File: config.mk
export PLATFORM = ihp-sg13g2
export DESIGN_NAME = grant_sequencer_flat
export DESIGN_NICKNAME = d
export VERILOG_FILES = /design/src/rtl/grant_sequencer_if.sv /design/src/rtl/grant_sequencer.sv /design/src/flat_wrapper.sv
export SDC_FILE = /design/constraint.sdc
export NUM_CORES = 1
export LEC_CHECK = 0
export ABC_AREA = 1
export BUFFER_PORTS_ARGS = -buffer_cell sg13g2_buf_2
export CAP_MARGIN = 20
export CELL_PAD_IN_SITES_DETAIL_PLACEMENT = 1
export CELL_PAD_IN_SITES_GLOBAL_PLACEMENT = 2
export CORE_UTILIZATION = 35
export CTS_CLUSTER_SIZE = 4
export DETAILED_ROUTE_END_ITERATION = 12
export PLACE_DENSITY_LB_ADDON = 0.1
export SETUP_SLACK_MARGIN = 0.15
export SYNTH_ARGS = -nofsm -noshare
export SYNTH_HDL_FRONTEND = slang
export SYNTH_SLANG_ARGS = --single-unit
export TNS_END_PERCENT = 1
File: constraint.sdc
create_clock -name clk -period 2.3 [get_ports clk]
set_input_delay 0.46 -clock clk [delete_from_list [all_inputs] [get_ports clk]]
set_output_delay 0.46 -clock clk [all_outputs]
set_load 0.05 [all_outputs]
File: src/rtl/grant_sequencer_if.sv
// grant_sequencer_if: request/grant bundle between clients and the grant sequencer.
interface grant_sequencer_if;
    logic [7:0] req;
    logic       done;
    logic [7:0] grant;
    logic [2:0] grant_idx;
    logic       grant_valid;
    logic [7:0] pending;
    logic       timeout;
    modport master (output req, output done, input grant, input grant_idx, input grant_valid, input pending, input timeout);
    modport slave  (input req, input done, output grant, output grant_idx, output grant_valid, output pending, output timeout);
endinterface

File: src/rtl/grant_sequencer.sv
// grant_sequencer: latches requests and issues one registered one-hot grant at a time, lowest index first.
// Optional hold watchdog enabled by defining GRANT_TIMEOUT_EN.
module grant_sequencer #(
    parameter int MAX_HOLD = 16
) (
    input logic              clk,
    input logic              rst_n,
    grant_sequencer_if.slave bus
);
    typedef enum logic {IDLE, BUSY} state_t;
    state_t     r_state;
    logic [7:0] r_grant;
    logic [2:0] r_idx;
    logic       r_valid;
    logic [7:0] r_pending;
    logic [7:0] w_sel;
    logic [7:0] w_clr;
    logic [2:0] w_idx;
    if (MAX_HOLD < 2 || MAX_HOLD > 255) begin : g_bad_hold
        $error("MAX_HOLD out of range 2..255");
    end
    assign w_sel = r_pending & (~r_pending + 8'd1);
    assign w_clr = (r_state == IDLE) ? w_sel : 8'd0;
    always_comb begin
        w_idx = 3'd0;
        for (int i = 7; i >= 0; i--)
            if (r_pending[i]) w_idx = 3'(i);
    end
`ifdef GRANT_TIMEOUT_EN
    logic [7:0] r_cnt;
    logic       r_timeout;
    always_ff @(posedge clk) begin
        if (!rst_n) begin
            r_state   <= IDLE;
            r_grant   <= 8'd0;
            r_idx     <= 3'd0;
            r_valid   <= 1'b0;
            r_pending <= 8'd0;
            r_cnt     <= 8'd0;
            r_timeout <= 1'b0;
        end else begin
            r_pending <= (r_pending & ~w_clr) | bus.req;
            r_timeout <= 1'b0;
            if (r_state == IDLE) begin
                if (r_pending != 8'd0) begin
                    r_state <= BUSY;
                    r_grant <= w_sel;
                    r_idx   <= w_idx;
                    r_valid <= 1'b1;
                    r_cnt   <= 8'd0;
                end
            end else if (bus.done || r_cnt == 8'(MAX_HOLD - 1)) begin
                // done wins over the watchdog, so a same-edge release is not a timeout
                r_state   <= IDLE;
                r_grant   <= 8'd0;
                r_idx     <= 3'd0;
                r_valid   <= 1'b0;
                r_timeout <= !bus.done;
            end else begin
                r_cnt <= r_cnt + {7'd0, r_cnt != 8'hFF};
            end
        end
    end
    assign bus.timeout = r_timeout;
`else
    always_ff @(posedge clk) begin
        if (!rst_n) begin
            r_state   <= IDLE;
            r_grant   <= 8'd0;
            r_idx     <= 3'd0;
            r_valid   <= 1'b0;
            r_pending <= 8'd0;
        end else begin
            r_pending <= (r_pending & ~w_clr) | bus.req;
            if (r_state == IDLE) begin
                if (r_pending != 8'd0) begin
                    r_state <= BUSY;
                    r_grant <= w_sel;
                    r_idx   <= w_idx;
                    r_valid <= 1'b1;
                end
            end else if (bus.done) begin
                r_state <= IDLE;
                r_grant <= 8'd0;
                r_idx   <= 3'd0;
                r_valid <= 1'b0;
            end
        end
    end
    assign bus.timeout = 1'b0;
`endif
    assign bus.grant       = r_grant;
    assign bus.grant_idx   = r_idx;
    assign bus.grant_valid = r_valid;
    assign bus.pending     = r_pending;
endmodule

File: src/flat_wrapper.sv
// flat-port wrapper written by rule: the top's interface ports become plain ports
module grant_sequencer_flat 
#(
    parameter int MAX_HOLD = 16
)
  (clk, rst_n, bus_req, bus_done, bus_grant, bus_grant_idx, bus_grant_valid, bus_pending, bus_timeout);
  grant_sequencer_if bus_i ();
  input logic clk;
  input logic rst_n;
  input wire logic [$bits(bus_i.req)-1:0] bus_req;
  input wire logic [$bits(bus_i.done)-1:0] bus_done;
  output wire logic [$bits(bus_i.grant)-1:0] bus_grant;
  output wire logic [$bits(bus_i.grant_idx)-1:0] bus_grant_idx;
  output wire logic [$bits(bus_i.grant_valid)-1:0] bus_grant_valid;
  output wire logic [$bits(bus_i.pending)-1:0] bus_pending;
  output wire logic [$bits(bus_i.timeout)-1:0] bus_timeout;
  assign bus_i.req = bus_req;
  assign bus_i.done = bus_done;
  assign bus_grant = bus_i.grant;
  assign bus_grant_idx = bus_i.grant_idx;
  assign bus_grant_valid = bus_i.grant_valid;
  assign bus_pending = bus_i.pending;
  assign bus_timeout = bus_i.timeout;
  grant_sequencer #(.MAX_HOLD(MAX_HOLD)) u_core (.clk(clk), .rst_n(rst_n), .bus(bus_i));
endmodule
==> results_dict.tcl, run 1 <==
set metrics [dict create \
    synthCells 110 \
    hold_path_depth 2 \
    ioPinCount 32 \
    pwr-share-comb 0.127 \
    fin_crit_sh 0.5610 \
    worst_pin_slew_ns 0.3045 \
    drc 0 \
    drv_fanout 0 \
    ant_nets 0 \
    path_clk_slew_ns 0.04 \
    grt_max_degree 9 \
    grt_usage 0.04815 \
    arrival_ns 1.36 \
    max_freq_mhz 775.0 \
    grt_pass1_vias 931 \
    clock-sinks 21 \
    die_y_um 107.6 \
    slew_violations 0 \
    rows 18 \
    internal_power_mw 0.6294 \
    ys_seq_elements 21 \
    rsz0062_at_grt "no" \
    worst_setup_path_start_kind "flop" \
    htree_num_levels 2 \
    num_vias 807 \
    gp_congestion 0.4723 \
    synth_comb_area_leader "simple AND/OR/NAND/NOR gates" \
    powerDensity_mw_per_mm2 345.6 \
    setup-tns-final_ns 0 \
    avgRoutedWirePerCell_um 21.92 \
    path_common_cell "nand2_2" \
    post_drt_via_cell_ratio 4.832 \
    hold_path.class "flop to flop" \
    cap_violations 0 \
    cts_tree "done" \
    seqPwrFrac 0.653 \
    synth.most_common_cell "dfrbpq_1" \
    nNetsFinal 177 \
    status "finished, final reports clean" \
    synth_compound_area_frac 0.1544 \
    dpl.cell_count 159 \
    hold_viol_final 0 \
    avgSynthCellArea_um2 16.77 \
    p_leak_nw 156.2 \
    cp_slowest_cell "buf_1" \
    crit_required_ns 2.37 \
    cts_hold_buf 0 \
    antenna_found_initial 0 \
    finClkSkew_ns 0.002653 \
    drtIter0Drc 22 \
    finalCriticalPeriod_ns 1.290 \
    clockRootBuffer "buf_4" \
    slew_headroom 0.8786 \
    die_x_um 107.6 \
    cts_buffers 5 \
    die-area_mm2 0.01158 \
    clk_latency_ns 0.20 \
    syn_area_mm2 0.001845 \
    wirelength_um 3660 \
    path_max_fanout 8 \
    drive_above_1_share 0.3533 \
    p_sw_mw 0.1751 \
    yosysWarnings 1 \
    grt_pass1_wl_um 5796 \
    crit_chain "nor2_2, nand2_2, nor2b_2, nand2_2, nand2_2, buf_1, nand2_2, a21oi_2" \
    synth_common_cells "dfrbpq_1 (21), nand2_1 (13), a21oi_1 (12), nand2_2 (12)" \
    coreArea_mm2 0.004899 \
    synth_cell_types 20 \
    tap_cells 0 \
    nFillCells 355 \
    end_kind "flop" \
    drt-pass1-iter-count 3 \
    worst-setup-path-type "flop to flop" \
    reg2reg_depth 8 \
    yosysTopAreaCellShare 0.5575 \
    yosys-mux-area-fraction 0 \
    finalSetupViolations 0 \
    dpl.hpwl_um 2866 \
    yosysSeqAreaShare 0.5575 \
    area_growth_pct 26.16 \
    synthXorXnorAreaFrac 0 \
    grt_overflow 0 \
    final_core_util 0.4752 \
    start_util 0.3767 \
    cts_buffer_depth 2 \
    yosys-top-cells-area "dfrbpq_1 (56%), a21oi_2 (7.1%), nand2_2 (7.1%)" \
    power_switching_share 0.2176 \
    synthSimpleGateAreaFrac 0.2173 \
    power.share.clock 0.219 \
    n_antenna_cell 0 \
    cpPeakStageDelay_ns 0.28 \
    finalNonFillerCells 167 \
    postCtsSetupBuffers 0 \
    portBuffers 30 \
    worst_ir_drop_vdd_uv 1530 \
    r2r_slack_ns 1.01 \
    synthFlopType "dfrbpq_1" \
    cts_resized 0 \
    synth_largest_area_cell "dfrbpq_1" \
]
-- sequential cells by signal (all words and copies together) (netlist names) --
signal / flops
u_core.bus.grant: 8
u_core.bus.grant_valid: 1
u_core.r_state: 1
u_core.bus.grant_idx: 3
u_core.bus.pending: 8
-- power by group through the flow --
stage	Combinational [mW]	Clock [mW]	Sequential, mW
floorplan	0.0459	0	0.559
global placement	0.102	0	0.531
detailed placement	0.103	0	0.532
CTS	0.104	0.179	0.526
global route	0.113	0.196	0.528
finish	0.102	0.176	0.526
-- critical path: cells and delay by family (launching register included) --
family | cells | cell delay, ns
AOI/OAI and AO/OA | 1 | 0.07
buffers and inverters | 1 | 0.28
DFF | 1 | 0.21
and+or+nand+nor | 6 | 0.61
-- layer usage --
layer   global-route usage  vias to the layer above  wire (um)
Metal1                   -                      454          -
Metal2              0.1295                      351       2096
Metal3             0.07041                        2       1563
Metal4                   0                        0          0
Metal5                   0                        -          0
-- worst paths after layout --
check | to | startpoint
worst max-delay path | u_core.bus.grant_idx[0] | u_core.bus.pending[0]
worst min-delay path | u_core.bus.grant[0] | u_core.bus.grant[0]
worst max register to register | u_core.bus.grant_idx[0] | u_core.bus.pending[0]
worst min register to register | u_core.bus.grant[0] | u_core.bus.grant[0]
-- cell usage in the layout, fill, tap and decap left out --
cell type and instances:
buf_2 30, dfrbpq_1 21, tiehi 21, inv_1 14
nand2_1 13, nand2_2 12, a21oi_1 12, nor2_1 11
a21oi_2 9, buf_4 5, nand2b_1 4, nand3_1 3
buf_1 3, o21ai_1 2, nor2_2 1, nor2b_2 1
nor2b_1 1, a221oi_1 1, inv_4 1, a21o_1 1
tielo 1
-- layout make-up --
cell class | instances | area (um2) | share of cell area
clock buffer | 5 | 72.58 | 0.03118
timing repair buffer | 33 | 293.9 | 0.1263
tie | 22 | 159.7 | 0.06859
sequential | 21 | 1029 | 0.4419
multi-input combinational | 71 | 685.8 | 0.2946
inverter | 12 | 70.76 | 0.03040
clock inverter | 3 | 16.33 | 0.007015
-- metrics by stage --
stage               hold WS (ns)  power (mW)  worst slack (ns)  instance area (um2)
floorplan                 0.3074      0.6053             1.246                 1990
global placement          0.2897      0.6336             1.061                 2239
detailed placement        0.2901      0.6355            0.9904                 2239
CTS                       0.3030      0.8089            0.9692                 2328
global route              0.3128      0.8367            0.8499                 2328
finish                    0.2996      0.8046             1.010                 2328
-- cell families after synthesis --
kind of cell	after synthesis
other cells	2
simple gates	46
buf+inv	16
flops	21
compound gates	25
(Power assumes the default switching activity.)
==> inputs of run 2 (changes only) <==
CORE_UTILIZATION = 30   (was 35)
clock period = 1.12 ns   (was 2.3 ns; I/O delays follow)
==> run 2 against run 1 <==
Cell count is 4.8% higher. Maximum frequency rose by 40%. Sequential share of layout area decreased by 1.4 points. Non-clock buffer count rose by 8. Global-route usage down 0.43 points. Routed wire length down 0.22%. Clock skew is 0.00053 ns higher. Critical path depth fell by 1. Flip-flop and latch count did not move. Utilization shrank 6.0 points. Critical endpoint is now u_core.bus.pending[5]. Largest power group unchanged.
==> results_dict.tcl, run 2 (same netlist as run 1, synthesis figures left out) <==
set metrics [dict create \
    die_y_um 113.4 \
    r2r_slack_ns 0.20 \
    worst-setup-path-type "flop to flop" \
    worstReg2RegStart "u_core.r_state" \
    powerDensity_mw_per_mm2 683.3 \
    path_clk_slew_ns 0.04 \
    power.share.clock 0.209 \
    area_growth_pct 32.15 \
    fin_ws_ns 0.2013 \
    crit_chain "nor2_2, nand2_2, nor2b_2, buf_2, nand3_1, a21oi_1, nor2_1" \
    finClkSkew_ns 0.003183 \
    grt_usage 0.04389 \
    route.metal4.wl_um 9 \
    final_common_cell "buf_2" \
    slew_violations 0 \
    fin_crit_sh 0.8203 \
    clockRootBuffer "buf_4" \
    cp.depth 7 \
    p_leak_nw 209.2 \
    power_switching_share 0.2105 \
    final_core_util 0.4148 \
    coreArea_mm2 0.005879 \
    arrival_ns 1.00 \
    avgRoutedWirePerCell_um 20.87 \
    drt-pass1-iter-count 3 \
    setup-tns-final_ns 0 \
    htree_num_levels 2 \
    rows 20 \
    drtIter0Drc 32 \
    ioPinCount 32 \
    r2r_end "u_core.bus.pending[5]" \
    critPathLaunch "u_core.r_state" \
    cts_tree "done" \
    end_kind "flop" \
    grt_overflow 0 \
    finalSetupViolations 0 \
    pwr-share-comb 0.138 \
    rsz0062_at_grt "yes" \
    path_max_fanout 5 \
    num_vias 811 \
    cp_num_buf_inv 1 \
    metal3_wirelength_um 1602 \
    multiInputGateArea_um2 700.4 \
    cp_slowest_cell "dfrbpq_1" \
    p_sw_mw 0.3507 \
    seqPwrFrac 0.653 \
    crit_required_ns 1.20 \
    cts_buffers 5 \
    n_antenna_cell 0 \
    post_drt_via_cell_ratio 4.634 \
    wirelength_um 3652 \
    regArea_mm2 0.001043 \
    layout_common_cells "buf_2 (34), tiehi (21), inv_1 (14), nand2_1 (13), dfrbpq_1 (13)" \
    holdWs_ns 0.1888 \
    endpoint "u_core.bus.pending[5]" \
    drv_fanout 0 \
    worst_pin_slew_ns 0.1733 \
    dp_slack_ns 0.08782 \
    worst_ir_drop_vdd_uv 4503 \
    die_x_um 113.4 \
    worst_setup_path_start_kind "flop" \
    drc 0 \
    finalCriticalPeriod_ns 0.9187 \
    start_util 0.3139 \
    antenna_found_initial 0 \
    gp_congestion 0.4554 \
    status "finished, final reports clean" \
    internal_power_mw 1.315 \
    grt_pass1_wl_um 5904 \
    hold_viol_final 0 \
    nNetsFinal 185 \
    power.total_mw 1.666 \
    drive_above_1_share 0.4343 \
    clock-sinks 21 \
    cpPeakStageDelay_ns 0.21 \
    cts_hold_buf 0 \
    clk_latency_ns 0.19 \
    die-area_mm2 0.01287 \
    nFillCells 440 \
    portBuffers 30 \
    grt_pass1_vias 937 \
    top_layer_used "Metal4" \
    slew_headroom 0.9309 \
    cts_buffer_depth 2 \
    drt-metal2-wl_um 2040 \
    hold_path.class "input port to flop" \
    dpl.hpwl_um 2973 \
    max_freq_mhz 1088 \
    crit_family "simple AND/OR/NAND/NOR gates" \
    grt_max_degree 9 \
    cap_violations 0 \
    reg2reg_depth 7 \
    ant_nets 0 \
    tap_cells 0 \
]
[run 2: changes by cell type in the layout (fill, tap and decap cells not counted), moves of 3 or more]
cell,delta
dfrbpq_1,-8
dfrbpq_2,+8
buf_2,+4
buf_1,+3
nor2_1,-3
nor2_2,+3
[run 2: per-layer routing]
layer | track usage | vias up
Metal2 | 0.1084 | 337
Metal1 | - | 472
Metal4 | 0 | 0
Metal5 | 0 | -
Metal3 | 0.07137 | 2
[run 2: worst min-delay path by stage]
stage                     slack [ns]  depth (start not counted)                start                     to
final                           0.19                          3           bus_req[1]  u_core.bus.pending[1]
after global routing            0.18                          3           bus_req[3]  u_core.bus.pending[3]
after CTS                       0.18                          3           bus_req[1]  u_core.bus.pending[1]
after detailed placement        0.29                          2  u_core.bus.grant[7]    u_core.bus.grant[7]
after global placement          0.29                          2  u_core.bus.grant[2]    u_core.bus.grant[2]
after floorplan                 0.31                          1       u_core.r_state         u_core.r_state
[run 2: what timing repair did]
item | CTS | global route
resized for setup | 4 | 2
endpoints found under the hold margin | 0 | 0
setup endpoints to repair | 11 | 12
gates cloned | 0 | 0
setup buffers | 3 | 2
pin swaps | 2 | 0
[run 2: layout make-up]
cell class              count  share of cell area
tie cells                  22             0.06548
inverters                  12             0.02902
clock inverters             3            0.006696
flip-flops and latches     21              0.4278
repair buffers             41              0.1540
multi-input cells          71              0.2872
clock buffers               5             0.02976
[run 2: power by group through the flow]
stage	combinational (mW)	sequential (mW)	clock, mW
3_5_place_dp	0.223	1.10	0
3_3_place_gp	0.223	1.10	0
4_1_cts	0.231	1.09	0.368
2_1_floorplan	0.0943	1.16	0
6_report	0.230	1.09	0.348
5_1_grt	0.255	1.09	0.406
[run 2: per-stage QoR]
step / cell area (um2) / std cells
6_report: 2439 / 175
3_3_place_gp: 2295 / 162
3_5_place_dp: 2295 / 162
4_1_cts: 2419 / 173
5_1_grt: 2439 / 175
2_1_floorplan: 2005 / 130
[run 2: tightest hold or removal path: stages]
cell and delay [ns]:
buf_2 0.06, a21oi_1 0.04, nor2_1 0.03
==> inputs of run 3 (changes only) <==
ABC_AREA = 0   (was 1)
CORE_UTILIZATION = 29   (was 30)
clock period = 0.84 ns   (was 1.12 ns; I/O delays follow)
==> run 3 against run 2 <==
The flow now finishes with violations (negative setup slack). Register-to-register slack worse by 0.28 ns. Via count up 18%. Sequential power is 33% higher. First-iteration DRC count up 16%. Utilization rose by 7.3 points. Routed wire length up 18%. Synthesized cell count up 0.91%. Total power rose by 43%. Combinational power up 97%. Global-route usage up 0.49 points.
==> results_dict.tcl, run 3 <==
set metrics [dict create \
    status "finished with violations" \
    violations "negative setup slack" \
    worst_ir_drop_vdd_uv 8580 \
    clock-sinks 21 \
    rsz0062_at_grt "yes" \
    antenna_found_initial 0 \
    route.metal4.wl_um 8 \
    worst_setup_path_start_kind "flop" \
    cp_slowest_cell "dfrbpq_2" \
    synthCells 111 \
    worst_pin_slew_ns 0.1941 \
    gp_congestion 0.4780 \
    crit_required_ns 0.92 \
    cp_num_buf_inv 1 \
    nFillCells 418 \
    die_y_um 114.2 \
    avgRoutedWirePerCell_um 22.85 \
    n_antenna_cell 0 \
    syn_area_mm2 0.001818 \
    htree_num_levels 2 \
    ant_nets 0 \
    grt_pass1_wl_um 6732 \
    drv_fanout 0 \
    tap_cells 0 \
    slew_headroom 0.9226 \
    cts_buffers 5 \
    ys_seq_elements 21 \
    avgSynthCellArea_um2 16.38 \
    postCtsSetupBuffers 0 \
    synth_largest_area_cell "dfrbpq_1" \
    synth_common_cells "dfrbpq_1 (21), a21oi_1 (15), nand2_1 (14)" \
    end_kind "flop" \
    grt_max_degree 9 \
    ioPinCount 32 \
    drt-metal2-wl_um 2418 \
    synthFlopType "dfrbpq_1" \
    drc 0 \
    post_drt_via_cell_ratio 5.101 \
    worstReg2RegStart "u_core.bus.pending[3]" \
    area_growth_pct 59.68 \
    p_leak_nw 196.5 \
    drive_above_1_share 0.3723 \
    multiInputGateArea_um2 734.8 \
    metal3_wirelength_um 1869 \
    final_common_cell "tiehi" \
    die-area_mm2 0.01304 \
    clk_latency_ns 0.19 \
    cpPeakStageDelay_ns 0.19 \
    start_util 0.3055 \
    slew_violations 0 \
    path_clk_slew_ns 0.05 \
    grt_pass1_vias 1058 \
    min-delay-start "bus_req[3]" \
    fin_crit_sh 1.099 \
    hold_path_depth 3 \
    finClkSkew_ns 0.006627 \
    cts_hold_buf 0 \
    r2r_end "u_core.bus.pending[7]" \
    rows 20 \
    yosysTopAreaCellShare 0.5659 \
    max_freq_mhz 1083 \
    final_core_util 0.4878 \
    finalSetupViolations 14 \
    dpl.hpwl_um 3388 \
    coreArea_mm2 0.005951 \
    yosys-top-cells-area "dfrbpq_1 (57%), a21oi_1 (7.5%), o21ai_1 (6.5%)" \
    dp_slack_ns -0.1144 \
    drt-pass1-iter-count 6 \
    die_x_um 114.2 \
    path_max_fanout 3 \
    layout_common_cells "tiehi (21), buf_8 (20), buf_2 (17), dfrbpq_2 (16), a21oi_1 (14)" \
    setup-tns-final_ns -0.8206 \
    arrival_ns 1.00 \
    crit_family "simple AND/OR/NAND/NOR gates" \
    cap_violations 0 \
    reg2reg_depth 5 \
    hold_viol_final 0 \
    num_vias 959 \
    synth.most_common_cell "dfrbpq_1" \
    finalCriticalPeriod_ns 0.9233 \
    crit_chain "nor4_2, buf_1, nand3b_1, a21oi_1, nor2_1" \
    power.total_mw 2.379 \
    nNetsFinal 198 \
    yosysSeqAreaShare 0.5659 \
    drtIter0Drc 37 \
    regArea_mm2 0.001058 \
    worst-setup-path-type "flop to flop" \
    cts_tree "done" \
    fin_ws_ns -0.08327 \
    grt_usage 0.04882 \
    yosysWarnings 1 \
    wirelength_um 4296 \
    hold_path.class "input port to flop" \
    powerDensity_mw_per_mm2 819.5 \
    grt_overflow 0 \
    r2r_slack_ns -0.08 \
    portBuffers 30 \
    min_to "u_core.bus.pending[3]" \
    critPathLaunch "u_core.bus.pending[3]" \
    cts_buffer_depth 2 \
    clockRootBuffer "buf_4" \
    synth_cell_types 22 \
]
[run 3: worst max path at each step]
stage / end / cells past startpoint / slack [ns]
2_1_floorplan: u_core.bus.grant[0] / 5 / -0.16
3_5_place_dp: u_core.bus.grant[0] / 4 / -0.11
5_1_grt: u_core.bus.grant[3] / 4 / -0.17
4_1_cts: u_core.bus.pending[7] / 5 / -0.10
6_report: u_core.bus.pending[7] / 5 / -0.08
3_3_place_gp: u_core.bus.grant[2] / 4 / -0.09
[run 3: area by class of cell]
type	count	share of cell area
sequential	21	0.3644
timing repair buffer	54	0.2894
multi-input combinational	79	0.2531
tie	22	0.05500
clock buffer	5	0.02500
inverter	4	0.007500
clock inverter	3	0.005625
[run 3: stage by stage]
step                      hold slack [ns]  area (um2)  cells
after global placement             0.2833        2397    180
after CTS                          0.1300        2785    188
after detailed placement           0.2875        2397    180
final                              0.1333        2903    188
after floorplan                    0.2625        1974    131
after global routing               0.1240        2903    188
[run 3: worst reg2reg max path, stage by stage (launching register included)]
cell      delay [ns]
dfrbpq_2        0.19
nor4_2          0.19
buf_1           0.14
nand3b_1        0.14
a21oi_1         0.11
nor2_1          0.04
[run 3: what timing repair did]
action                     CTS  global route
resized for setup           46            22
gates cloned                 0             0
setup endpoints to repair   39            40
pin swaps                   10             7
[run 3: report_power, final]
group / internal, mW / switching (mW) / total, mW
Combinational: 0.212 / 0.240 / 0.453
Clock: 0.230 / 0.245 / 0.475
Sequential: 1.43 / 0.0252 / 1.45
Total: 1.87 / 0.510 / 2.38
[run 3: per-layer routing]
metal | up-vias | part of all wire | global-route usage
Metal5 | - | 0 | 0
Metal4 | 0 | 0.0019 | 0
Metal3 | 2 | 0.44 | 0.07937
Metal2 | 433 | 0.56 | 0.1207
Metal1 | 524 | - | -
[run 3: cells by family after synthesis]
logic type | count (synthesis) | share of synthesized area
AOI/OAI and AO/OA | 29 | 0.1467
buffers and inverters | 9 | 0.03693
DFF | 21 | 0.5659
other | 2 | 0.007984
and+or+nand+nor | 50 | 0.2425
